<file path="src/rtl/fifo_order_arbiter_pkg.sv">
// Shared types and width helpers for the first-come first-served arbiter.
package fifo_order_arbiter_pkg;

   typedef enum logic {IDLE, GRANT} state_e;

   // Default configuration
   localparam int N_DEF        = 4;
   localparam int MAX_HOLD_DEF = 8;

   // Width of an index into n entries. Never less than 1 bit.
   function automatic int idx_w(input int n);
      return (n < 2) ? 1 : $clog2(n);
   endfunction

   // Width of a counter that must hold the values 0..n.
   function automatic int cnt_w(input int n);
      return (n < 1) ? 1 : $clog2(n + 1);
   endfunction

endpackage

</file>
<file path="src/rtl/arb_id_fifo.sv">
// N-deep requester-ID queue.
// Several pushes per cycle are written in ascending ID order, and one pop per cycle is allowed.
// Entry 0 is always the head. A pop shifts the whole queue down by one entry.
module arb_id_fifo
   import fifo_order_arbiter_pkg::*;
#(
   parameter int N   = N_DEF,
   parameter int IDW = idx_w(N_DEF),
   parameter int CW  = cnt_w(N_DEF)
) (
   input  logic           clk,
   input  logic           rst_n,
   input  logic [N-1:0]   push,
   input  logic           pop,
   output logic [IDW-1:0] head,
   output logic [CW-1:0]  count
);

   logic [N-1:0][IDW-1:0] mem_q, mem_d;
   logic [CW-1:0]         count_q, count_d;

   // Shift out the popped head, then append this cycle's arrivals behind the survivors
   always_comb begin
      int cnt;
      mem_d = mem_q;
      cnt   = int'(count_q);
      if (pop && (count_q != '0)) begin
         for (int i = 0; i < N - 1; i++) mem_d[i] = mem_q[i+1];
         mem_d[N-1] = '0;
         cnt        = cnt - 1;
      end
      for (int i = 0; i < N; i++) begin
         if (push[i]) begin
            // Each ID is queued at most once, so cnt < N always holds here
            if (cnt < N) mem_d[IDW'(cnt)] = IDW'(i);
            cnt = cnt + 1;
         end
      end
      count_d = CW'(cnt);
   end

   // Queue storage and occupancy
   always_ff @(posedge clk or negedge rst_n) begin
      if (!rst_n) begin
         mem_q   <= '0;
         count_q <= '0;
      end else begin
         mem_q   <= mem_d;
         count_q <= count_d;
      end
   end

   assign head  = mem_q[0];
   assign count = count_q;

endmodule

</file>
<file path="src/rtl/fifo_order_arbiter.sv">
// Grants one shared resource to N requesters in order of request arrival.
// A grant is held until the requester drops req or the hold limit is reached.
module fifo_order_arbiter
   import fifo_order_arbiter_pkg::*;
#(
   parameter int N        = N_DEF,
   parameter int MAX_HOLD = MAX_HOLD_DEF
) (
   input  logic                 clk,
   input  logic                 rst_n,
   input  logic [N-1:0]         req,
   output logic [N-1:0]         grant,
   output logic [idx_w(N)-1:0]  grant_id,
   output logic                 busy,
   output logic                 timeout,
   output logic [cnt_w(N)-1:0]  queue_count
);

   localparam int IDW = idx_w(N);
   localparam int CW  = cnt_w(N);
   localparam int HW  = cnt_w(MAX_HOLD);

   state_e         state_q, state_d;
   logic [N-1:0]   req_prev_q, queued_q, queued_d;
   logic [N-1:0]   grant_q, grant_d;
   logic [IDW-1:0] grant_id_q, grant_id_d;
   logic [HW-1:0]  hold_q, hold_d;
   logic           busy_q, busy_d;
   logic           timeout_q, timeout_d;

   logic [N-1:0]   push, pop_mask;
   logic           pop;
   logic [IDW-1:0] head;
   logic [CW-1:0]  count;

   // A new arrival is a rising req edge from an ID that is not already waiting
   assign push     = req & ~req_prev_q & ~queued_q;
   assign pop      = (state_q == IDLE) && (count != '0);
   assign pop_mask = pop ? (N'(1) << head) : '0;
   assign queued_d = (queued_q | push) & ~pop_mask;

   arb_id_fifo #(.N(N), .IDW(IDW), .CW(CW)) u_fifo (
      .clk   (clk),
      .rst_n (rst_n),
      .push  (push),
      .pop   (pop),
      .head  (head),
      .count (count)
   );

   // Next state, next grant and hold counter
   always_comb begin
      state_d    = state_q;
      grant_d    = grant_q;
      grant_id_d = grant_id_q;
      hold_d     = hold_q;
      timeout_d  = 1'b0;
      unique case (state_q)
         IDLE: begin
            if (pop) begin
               // A withdrawn head is discarded, and that still uses up this cycle
               if (req[head]) begin
                  grant_d    = N'(1) << head;
                  grant_id_d = head;
                  hold_d     = HW'(1);
                  state_d    = GRANT;
               end
            end
         end
         GRANT: begin
            if (!req[grant_id_q]) begin
               grant_d    = '0;
               grant_id_d = '0;
               hold_d     = '0;
               state_d    = IDLE;
            end else if (hold_q == HW'(MAX_HOLD)) begin
               grant_d    = '0;
               grant_id_d = '0;
               hold_d     = '0;
               timeout_d  = 1'b1;
               state_d    = IDLE;
            end else begin
               hold_d = hold_q + HW'(1);
            end
         end
         default: state_d = IDLE;
      endcase
      busy_d = |grant_d;
   end

   // State, edge-detect history and registered outputs
   always_ff @(posedge clk or negedge rst_n) begin
      if (!rst_n) begin
         state_q    <= IDLE;
         req_prev_q <= '0;
         queued_q   <= '0;
         grant_q    <= '0;
         grant_id_q <= '0;
         hold_q     <= '0;
         busy_q     <= 1'b0;
         timeout_q  <= 1'b0;
      end else begin
         state_q    <= state_d;
         req_prev_q <= req;
         queued_q   <= queued_d;
         grant_q    <= grant_d;
         grant_id_q <= grant_id_d;
         hold_q     <= hold_d;
         busy_q     <= busy_d;
         timeout_q  <= timeout_d;
      end
   end

   assign grant       = grant_q;
   assign grant_id    = grant_id_q;
   assign busy        = busy_q;
   assign timeout     = timeout_q;
   assign queue_count = count;

endmodule

</file>
<file path="config.mk">
export PLATFORM = asap7
export DESIGN_NAME = fifo_order_arbiter
export DESIGN_NICKNAME = d
export VERILOG_FILES = /design/src/rtl/fifo_order_arbiter_pkg.sv /design/src/rtl/arb_id_fifo.sv /design/src/rtl/fifo_order_arbiter.sv
export SDC_FILE = /design/constraint.sdc
export NUM_CORES = 1
export LEC_CHECK = 0
export BUFFER_PORTS_ARGS = -buffer_cell BUFx2_ASAP7_75t_R
export CAP_MARGIN = 10
export CORE_ASPECT_RATIO = 1.25
export CORE_MARGIN = 1
export CORE_UTILIZATION = 40
export CORNER = TC
export DETAILED_ROUTE_END_ITERATION = 8
export SLEW_MARGIN = 15
export SYNTH_ARGS = -nofsm -noshare
export SYNTH_HDL_FRONTEND = slang
export SYNTH_HIERARCHICAL = 1
export SYNTH_MINIMUM_KEEP_SIZE = 0
export SYNTH_SLANG_ARGS = --single-unit
</file>
<file path="constraint.sdc">
# times in ps, capacitances in fF
create_clock -name clk -period 1050 [get_ports clk]
set_input_delay 105 -clock clk [delete_from_list [all_inputs] [get_ports clk]]
set_output_delay 105 -clock clk [all_outputs]
set_load 5 [all_outputs]
</file>
==> flow_metrics.tcl, run 1 <==
set metrics [dict create \
    drt_first_pass_iters 3 \
    hold_viol 0 \
    timing.final.crit_share_pct 41.0 \
    hold_end "u_fifo/mem_q[4]" \
    finClkSkew_ps 5.79 \
    worstMarginPinSlew_ps 140 \
    multi_input_area_um2 14.5 \
    cts.clk_slew.worst_paths_ps 32 \
    r2r_end "u_fifo/count[2]" \
    cap_violations 0 \
    num_rows 35 \
    yosys-top-cells-area "DFFASRHQNx1 (41%), AO21x1 (4.7%), NOR2x1 (4.1%)" \
    ctsHoldBuffers 0 \
    min_period_ps 431 \
    final_core_util_pct 46.2 \
    clkLatencyLatePin_ps 51 \
    end_kind "flop" \
    diodes 0 \
    grt_pass1_wl_um 835 \
    power_density_nw_per_um2 6190 \
    grt_usage_pct 5.74 \
    drive_above_1_share_pct 27.3 \
    start_kind "flop" \
    area_growth_pct 12.7 \
    grt-ovfl-total 0 \
    dpl.hpwl_um 377 \
    slew_violations 0 \
    timing.rr.start "u_fifo/count[2]" \
    drtAntennaViolNets 0 \
    status "completed" \
    routed_wl_um 503 \
    vias 1975 \
    cts_tree "built" \
    clockRootBuffer "BUFx2" \
    post-synth-top-area-cell "DFFASRHQNx1" \
    htreeDepth 2 \
    yosysSeqAreaShare_pct 40.9 \
    cts_buffers 5 \
    hold-worst-slack_ps 56.1 \
    cp_max_fo 18 \
    synth_warnings 33 \
    cts.path.max_buffers 2 \
    die-area_um2 113 \
    io_buffers 16 \
    place_congestion 0.507 \
    yosys.cell_types.count 39 \
    ys_ff_latch 32 \
    synth_top_area_share_pct 40.9 \
    syn_avg_cell_area_um2 0.136 \
    nets 263 \
    die_h_um 11.6 \
    initial_core_util_pct 41.0 \
    dpl.cell_count 319 \
    io_pins 17 \
    grt_setup_unrepaired "no" \
    fp.coreArea_um2 72.5 \
    cts_sinks 32 \
    leakagePower_nw 21.9 \
    cts-resized-gates 0 \
    postCtsSetupBuffers 0 \
    drt_iter0_drc 45 \
    whs_path_depth 1 \
    min_path_type "flop to flop" \
    cp.arrival_ps 468 \
    slew_headroom_pct 56.1 \
    wl_per_cell_um 1.54 \
    tns_ps 0 \
    max_freq_mhz 2320 \
    irDropWorstVdd_v 0.00124 \
    critPathKind "flop to flop" \
    drc 0 \
    postSynthCellCount 218 \
    finalSetupViolations 0 \
    avgViaCountPerCell 6.06 \
    n_fill_cell 405 \
    rrSetupSlack_ps 619 \
    layout.area.seq_um2 12.1 \
    min_from "u_fifo/mem_q[4]" \
    rr_worst_depth 11 \
    syn_area_um2 29.7 \
    fp.dieW_um 9.71 \
    stdcell_count 326 \
    grt_max_degree 33 \
    grt_pass1_vias 1832 \
    required_ps 1088 \
]
[registers in the layout, summed over array words and instances, names as in the netlist]
| register | flops |
|---|---|
| busy | 1 |
| grant | 4 |
| grant_id | 2 |
| hold_q | 4 |
| queued_q | 4 |
| req_prev_q | 4 |
| state_q | 1 |
| timeout | 1 |
| u_fifo/count | 3 |
| u_fifo/head | 2 |
| u_fifo/mem_q | 6 |
[power breakdown]
group / switching, W / total (W) / internal (W)
logic: 0.0000672 / 0.000121 / 0.0000536
clock network: 0.0000117 / 0.0000229 / 0.0000112
registers: 0.0000137 / 0.0000633 / 0.0000496
total: 0.0000926 / 0.000207 / 0.000114
[worst max path at each step]
stage                               start              end  slack (ps)  cells past startpoint
after global routing      u_fifo/count[2]  u_fifo/count[2]         609                     11
after CTS                 u_fifo/count[2]  u_fifo/count[2]         622                     11
final                     u_fifo/count[2]  u_fifo/count[2]         619                     11
after detailed placement  u_fifo/count[2]  u_fifo/count[2]         621                     11
after floorplan           u_fifo/count[1]  u_fifo/count[2]         637                     13
after global placement    u_fifo/count[2]  u_fifo/count[2]         626                     11
[worst max-delay path: stages, from the launching register on]
cell and delay (ps):
DFFASRHQNx1 104, INVx1 33, OR3x1 44, NAND2x2 20, INVx4 24, AND2x2 29, AO21x1 22, XOR2x2 44
INVx4 10, FAx1 30, OA21x2 32, XNOR2x1 22
[final cells by class]
type                    instances  area share [%]
multi-input cells             137            43.2
flip-flops and latches         32            36.3
well taps                      70            6.10
inverters                      32            4.58
tie cells                      32            4.18
repair buffers                 16            3.49
clock buffers                   7            2.14
[synthesized netlist by cell type, drive strengths merged]
cell type / count
OR2: 8
NAND2: 13
AO21: 16
FA: 1
OR3: 7
TIEHI: 2
AO221: 6
AOI22: 1
OA211: 3
OA31: 1
OR4: 1
INV: 32
OAI22: 1
AO22: 2
OAI21: 6
MAJ: 2
AO32: 7
XOR2: 2
BUF: 15
AND4: 7
NOR2: 15
OA21: 5
NAND3: 2
AOI21: 5
AND2: 13
XNOR2: 3
AND3: 10
DFFASRHQN: 32
[layer usage]
| layer | wire [um] | vias to the layer above | part of all wire [%] | track usage [%] |
|---|---|---|---|---|
| M1 | - | 768 | - | - |
| M7 | 0 | - | 0 | 0 |
| M2 | 198 | 1131 | 39 | 11.6 |
| M3 | 265 | 63 | 53 | 12.7 |
| M5 | 12 | 0 | 2.4 | 1.89 |
| M6 | 0 | 0 | 0 | 0 |
| M4 | 26 | 13 | 5.2 | 1.51 |
[layout by cell type, fill, tap and decap left out]
cell type	instances
AO21x1	16
NOR2x1	14
BUFx8	2
DFFASRHQNx1	32
MAJx3	1
MAJx2	1
XOR2x2	2
INVx2	3
OR4x1	1
OAI21x1	6
OA21x2	5
OAI22x1	1
OR3x1	7
AOI22x1	1
AND4x2	1
FAx1	1
NAND3x1	2
NOR2x2	1
TIEHIx1	32
XNOR2x2	2
OA31x2	1
AND3x2	2
OR2x2	7
AND2x2	13
AO22x1	2
NAND2x2	2
INVx1	27
XNOR2x1	1
AND3x1	8
AOI21x1	5
AO32x1	7
AND4x1	6
AO221x1	6
BUFx2	21
NAND2x1	11
OR2x4	1
OA211x2	3
INVx4	2
[cells by family after synthesis]
kind of cell	count (synthesis)	synth area share (%)
other	2	0.295
AO/OA/AOI/OAI	53	20.2
AND/OR/NAND/NOR	76	24.1
buffers and inverters	47	10.1
flip-flops	32	40.9
adder cells (fa/ha/maj)	3	1.62
XOR/XNOR	5	2.75
[stage by stage]
| stage | instance area (um^2) | total power, W | setup slack, ps |
|---|---|---|---|
| CTS | 33.4 | 0.000208 | 622 |
| floorplan | 31.0 | 0.000181 | 637 |
| detailed placement | 32.7 | 0.000186 | 621 |
| global route | 33.4 | 0.000216 | 609 |
| finish | 33.4 | 0.000207 | 619 |
| global placement | 32.7 | 0.000186 | 626 |
Note: power is estimated with default switching activity, not from simulation.
==> run 2, diff against run 1 <==
clock period = 410 ps   (was 1050 ps; I/O delays follow)
==> run 2 against run 1 <==
  * Utilization is 0.87 points higher
  * Critical path depth unchanged
  * Flip-flop and latch count stayed put
  * Via count grew 1.5%
  * Cell count grew 2.5%
  * Die area unchanged
  * Combinational power grew to 2.7 times the previous value
  * Register-to-register slack lost 590 ps
  * Hold slack got worse by 48 ps
  * Cell area is 1.9% higher
  * Clock power increased to 2.7 times the previous value
  * Non-clock buffer count increased by 7
==> flow_metrics.tcl, run 2 (same netlist as run 1, synthesis figures left out) <==
set metrics [dict create \
    status "completed" \
    finalSetupViolations 0 \
    postCtsSetupBuffers 0 \
    end_kind "flop" \
    route.m3.wl_um 281 \
    avgViaCountPerCell 6.00 \
    cts.clk_slew.worst_paths_ps 31 \
    required_ps 443 \
    cts.path.max_buffers 2 \
    irDropWorstVdd_v 0.00353 \
    leakagePower_nw 22.6 \
    design_area_um2 34.1 \
    tns_ps 0 \
    drc 0 \
    critPathKind "flop to flop" \
    min_path_type "primary input to async pin" \
    area_growth_pct 14.8 \
    num_rows 35 \
    clkLatencyLatePin_ps 52 \
    slew_violations 0 \
    n_fill_cell 375 \
    die_h_um 11.6 \
    fp.coreArea_um2 72.5 \
    fp.dieW_um 9.71 \
    final_cell_mix "DFFASRHQNx1 (32), TIEHIx1 (32), INVx1 (27)" \
    grt_pass1_vias 1822 \
    diodes 0 \
    largest_register_ffs 6 \
    nets 270 \
    grt_pass1_wl_um 830 \
    drt_first_pass_iters 2 \
    grt-ovfl-total 0 \
    placedInstanceArea_um2 33.0 \
    cp.arrival_ps 410 \
    vias 2005 \
    drt_iter0_drc 27 \
    worstMarginPinSlew_ps 140 \
    drtAntennaViolNets 0 \
    routed_wl_um 515 \
    grt_usage_pct 5.66 \
    clockRootBuffer "BUFx2" \
    die-area_um2 113 \
    cap_violations 0 \
    dpl.hpwl_um 375 \
    cts_tree "built" \
    regMostFlops "u_fifo/mem_q" \
    cts_sinks 32 \
    min_period_ps 377 \
    cts-resized-gates 0 \
    power_w 0.000540 \
    power_density_nw_per_um2 15800 \
    io_pins 17 \
    grt_setup_unrepaired "no" \
    cp_max_fo 18 \
    place_congestion 0.506 \
    io_buffers 16 \
    slew_headroom_pct 56.2 \
    start_kind "flop" \
    wl_per_cell_um 1.54 \
    timing.final.crit_share_pct 91.9 \
    dr_wl_m4_um 32 \
    hold_viol 0 \
    finClkSkew_ps 5.15 \
    cts_buffers 5 \
    initial_core_util_pct 41.0 \
    htreeDepth 2 \
    drt-m2-wl_um 191 \
    multi_input_area_um2 14.5 \
    max_freq_mhz 2660 \
    drive_above_1_share_pct 29.5 \
    layout.area.seq_um2 12.1 \
    grt_max_degree 33 \
]
==> run 2: where the power goes <==
part / total [W] / leakage, nW / switching [W] / internal [W]
Combinational: 0.000327 / 16.4 / 0.000185 / 0.000141
Clock: 0.0000613 / 0.895 / 0.0000317 / 0.0000296
Sequential: 0.000152 / 5.30 / 0.0000251 / 0.000127
Total: 0.000540 / 22.6 / 0.000242 / 0.000298
==> run 2: path summary, 6_finish.rpt <==
check / from / to / cells after the start / slack, ps
worst min-delay path: rst_n / queued_q[1] / 1 / 8
worst max register to register: u_fifo/count[1] / u_fifo/count[2] / 11 / 33
worst min register to register: u_fifo/mem_q[5] / u_fifo/mem_q[5] / 1 / 55
max in group asynchronous: rst_n / timeout / 1 / 369
min in group clk: req[2] / req_prev_q[2] / 2 / 10
worst max-delay path: u_fifo/count[1] / u_fifo/count[2] / 11 / 33
==> run 2: per-stage QoR <==
step | hold slack [ps] | instances | setup slack, ps | util [%]
floorplan | 19.8 | 248 | 2.17 | -
global placement | 53.6 | 322 | 40.9 | 45.5
detailed placement | 53.7 | 322 | 38.1 | 45.5
CTS | 7.63 | 334 | 33.3 | 47.0
global route | 4.79 | 334 | 21.4 | 47.0
finish | 8.47 | 334 | 33.4 | 47.0
==> run 2: worst max-delay path, cell delays in order, from the launching register on <==
cell and delay [ps]:
DFFASRHQNx1 67, INVx2 17, OR3x1 40, NAND2x2 20, INVx4 24, AND2x2 30, AO21x1 22, XOR2x2 44
INVx4 10, FAx1 29, OA21x2 31, XNOR2x1 21
==> run 2: area by class of cell <==
type                            instances  share of cell area (%)
Clock inverter                          1                   0.214
Tie cell                               32                    4.11
Tap cell                               70                    5.99
Sequential cell                        32                    35.6
Multi-Input combinational cell        137                    42.4
Timing Repair Buffer                   23                    5.05
Inverter                               32                    4.49
Clock buffer                            7                    2.10
==> run 2: timing repair <==
item,in CTS,in global routing
hold buffers,4,0
setup endpoints to repair,0,0
hold endpoints to repair,4,0
==> run 2: routing by layer <==
metal | global-route usage, % | share of wire [%] | vias to the layer above
M1 | - | - | 782
M2 | 11.5 | 37 | 1125
M3 | 12.7 | 55 | 84
M4 | 1.83 | 6.2 | 14
M5 | 1.33 | 1.7 | 0
M6 | 0 | 0 | 0
M7 | 0 | 0 | -
==> run 3, diff against run 2 <==
CTS_BUF_LIST = BUFx4_ASAP7_75t_R BUFx8_ASAP7_75t_R   (was default)
GPL_TIMING_DRIVEN = 1   (was default)
==> run 3 against run 2 <==
  * Flip-flop and latch count did not move
  * Cell count did not move
  * Sequential share of layout area down 0.15 points
  * Largest power group unchanged
  * Register-to-register slack improved by 4 ps
  * Cell area up 0.43%
  * Critical path type unchanged
  * First-iteration DRC count is 67% higher
  * Combinational power barely moved
  * Highest routed layer unchanged
  * Clock power rose by 15%
  * Fmax grew 1.1%
==> flow_metrics.tcl, run 3 (same netlist as run 1, synthesis figures left out) <==
set metrics [dict create \
    min_path_type "primary input to async pin" \
    end_kind "flop" \
    initial_core_util_pct 41.0 \
    min_period_ps 373 \
    grt_setup_unrepaired "no" \
    drtAntennaViolNets 0 \
    drive_above_1_share_pct 29.5 \
    irDropWorstVdd_v 0.00356 \
    grt_pass1_vias 1816 \
    num_rows 35 \
    required_ps 447 \
    worstMarginPinSlew_ps 142 \
    power_density_nw_per_um2 16100 \
    rr_worst_depth 11 \
    cp.arrival_ps 409 \
    power_w 0.000549 \
    timing.rr.start "u_fifo/count[1]" \
    die-area_um2 113 \
    die_h_um 11.6 \
    cts_sinks 32 \
    slew_violations 0 \
    critPathKind "flop to flop" \
    cts_buffers 5 \
    largest_register_ffs 6 \
    cp_max_fo 18 \
    status "completed" \
    area_growth_pct 15.3 \
    drt_first_pass_iters 3 \
    io_pins 17 \
    drt_iter0_drc 45 \
    final_cell_mix "DFFASRHQNx1 (32), TIEHIx1 (32), INVx1 (27)" \
    io_buffers 16 \
    start_kind "flop" \
    pre_cts_ws_ps 38.1 \
    hold_viol 0 \
    layout_setup_ws_ps 37.4 \
    max_freq_mhz 2680 \
    cts-resized-gates 0 \
    grt_pass1_wl_um 828 \
    vias 1989 \
    critPathLaunch "u_fifo/count[1]" \
    leakagePower_nw 22.9 \
    fp.coreArea_um2 72.5 \
    cts.path.max_buffers 2 \
    postCtsSetupBuffers 0 \
    timing.final.crit_share_pct 90.9 \
    htreeDepth 2 \
    avgViaCountPerCell 5.96 \
    dpl.hpwl_um 375 \
    cts_tree "built" \
    n_fill_cell 379 \
    finClkSkew_ps 3.37 \
    fp.dieW_um 9.71 \
    tns_ps 0 \
    clockRootBuffer "BUFx4" \
    grt_max_degree 33 \
    cap_violations 0 \
    nets 270 \
    endpoint "u_fifo/count[2]" \
    grt-ovfl-total 0 \
    cts.clk_slew.worst_paths_ps 20 \
    finalSetupViolations 0 \
    r2r_end "u_fifo/count[2]" \
    clkLatencyLatePin_ps 55 \
    wl_per_cell_um 1.54 \
    rrSetupSlack_ps 37 \
    grt_usage_pct 5.66 \
    routed_wl_um 513 \
    diodes 0 \
    regMostFlops "u_fifo/mem_q" \
    place_congestion 0.506 \
    drc 0 \
    slew_headroom_pct 55.5 \
]
[run 3: metal layers]
layer	vias up	wire (um)	GRT usage (%)
M1	782	-	-
M2	1123	192	11.5
M3	70	281	12.7
M4	14	28	1.83
M5	0	10	1.33
M6	0	0	0
M7	-	0	0
[run 3: what timing repair did]
action,in CTS,in global routing
endpoints found under the setup margin,0,0
hold buffers,4,0
hold endpoints to repair,4,0
[run 3: final cells by class]
type                    instances  area, um^2  share of cell area [%]
multi-input cells             137        14.5                    42.3
clock buffers                   7       0.860                    2.51
inverters                      32        1.53                    4.47
well taps                      70        2.04                    5.97
clock inverters                 1      0.0729                   0.213
tie cells                      32        1.40                    4.09
repair buffers                 23        1.72                    5.03
flip-flops and latches         32        12.1                    35.4
[run 3: worst max-delay path, cell delays in order, from the launching register on]
cell         delay [ps]
DFFASRHQNx1          64
INVx2                17
OR3x1                40
NAND2x2              20
INVx4                24
AND2x2               29
AO21x1               22
XOR2x2               44
INVx4                10
FAx1                 29
OA21x2               31
XNOR2x1              21
[run 3: worst min-delay path by stage]
stage	start	endpoint	slack [ps]	cells past startpoint
3_5_place_dp	req[2]	req_prev_q[2]	54	1
6_report	rst_n	queued_q[1]	7	1
5_1_grt	req[2]	req_prev_q[2]	7	2
4_1_cts	req[2]	req_prev_q[2]	9	2
3_3_place_gp	req[2]	req_prev_q[2]	54	1
2_1_floorplan	rst_n	busy	20	0
[run 3: where the power goes]
group | total [W] | leakage, nW | switching (W) | internal [W]
Clock | 0.0000708 | 1.15 | 0.0000316 | 0.0000392
Combinational | 0.000326 | 16.4 | 0.000185 | 0.000141
Sequential | 0.000152 | 5.30 | 0.0000250 | 0.000127
[run 3: stage by stage]
step	instances	instance area (um^2)	utilization, %	hold WS (ps)
2_1_floorplan	248	31.1	-	19.8
3_3_place_gp	322	33.0	45.5	53.6
3_5_place_dp	322	33.0	45.5	53.7
4_1_cts	334	34.2	47.2	8.64
5_1_grt	334	34.2	47.2	7.37
6_report	334	34.2	47.2	7.23
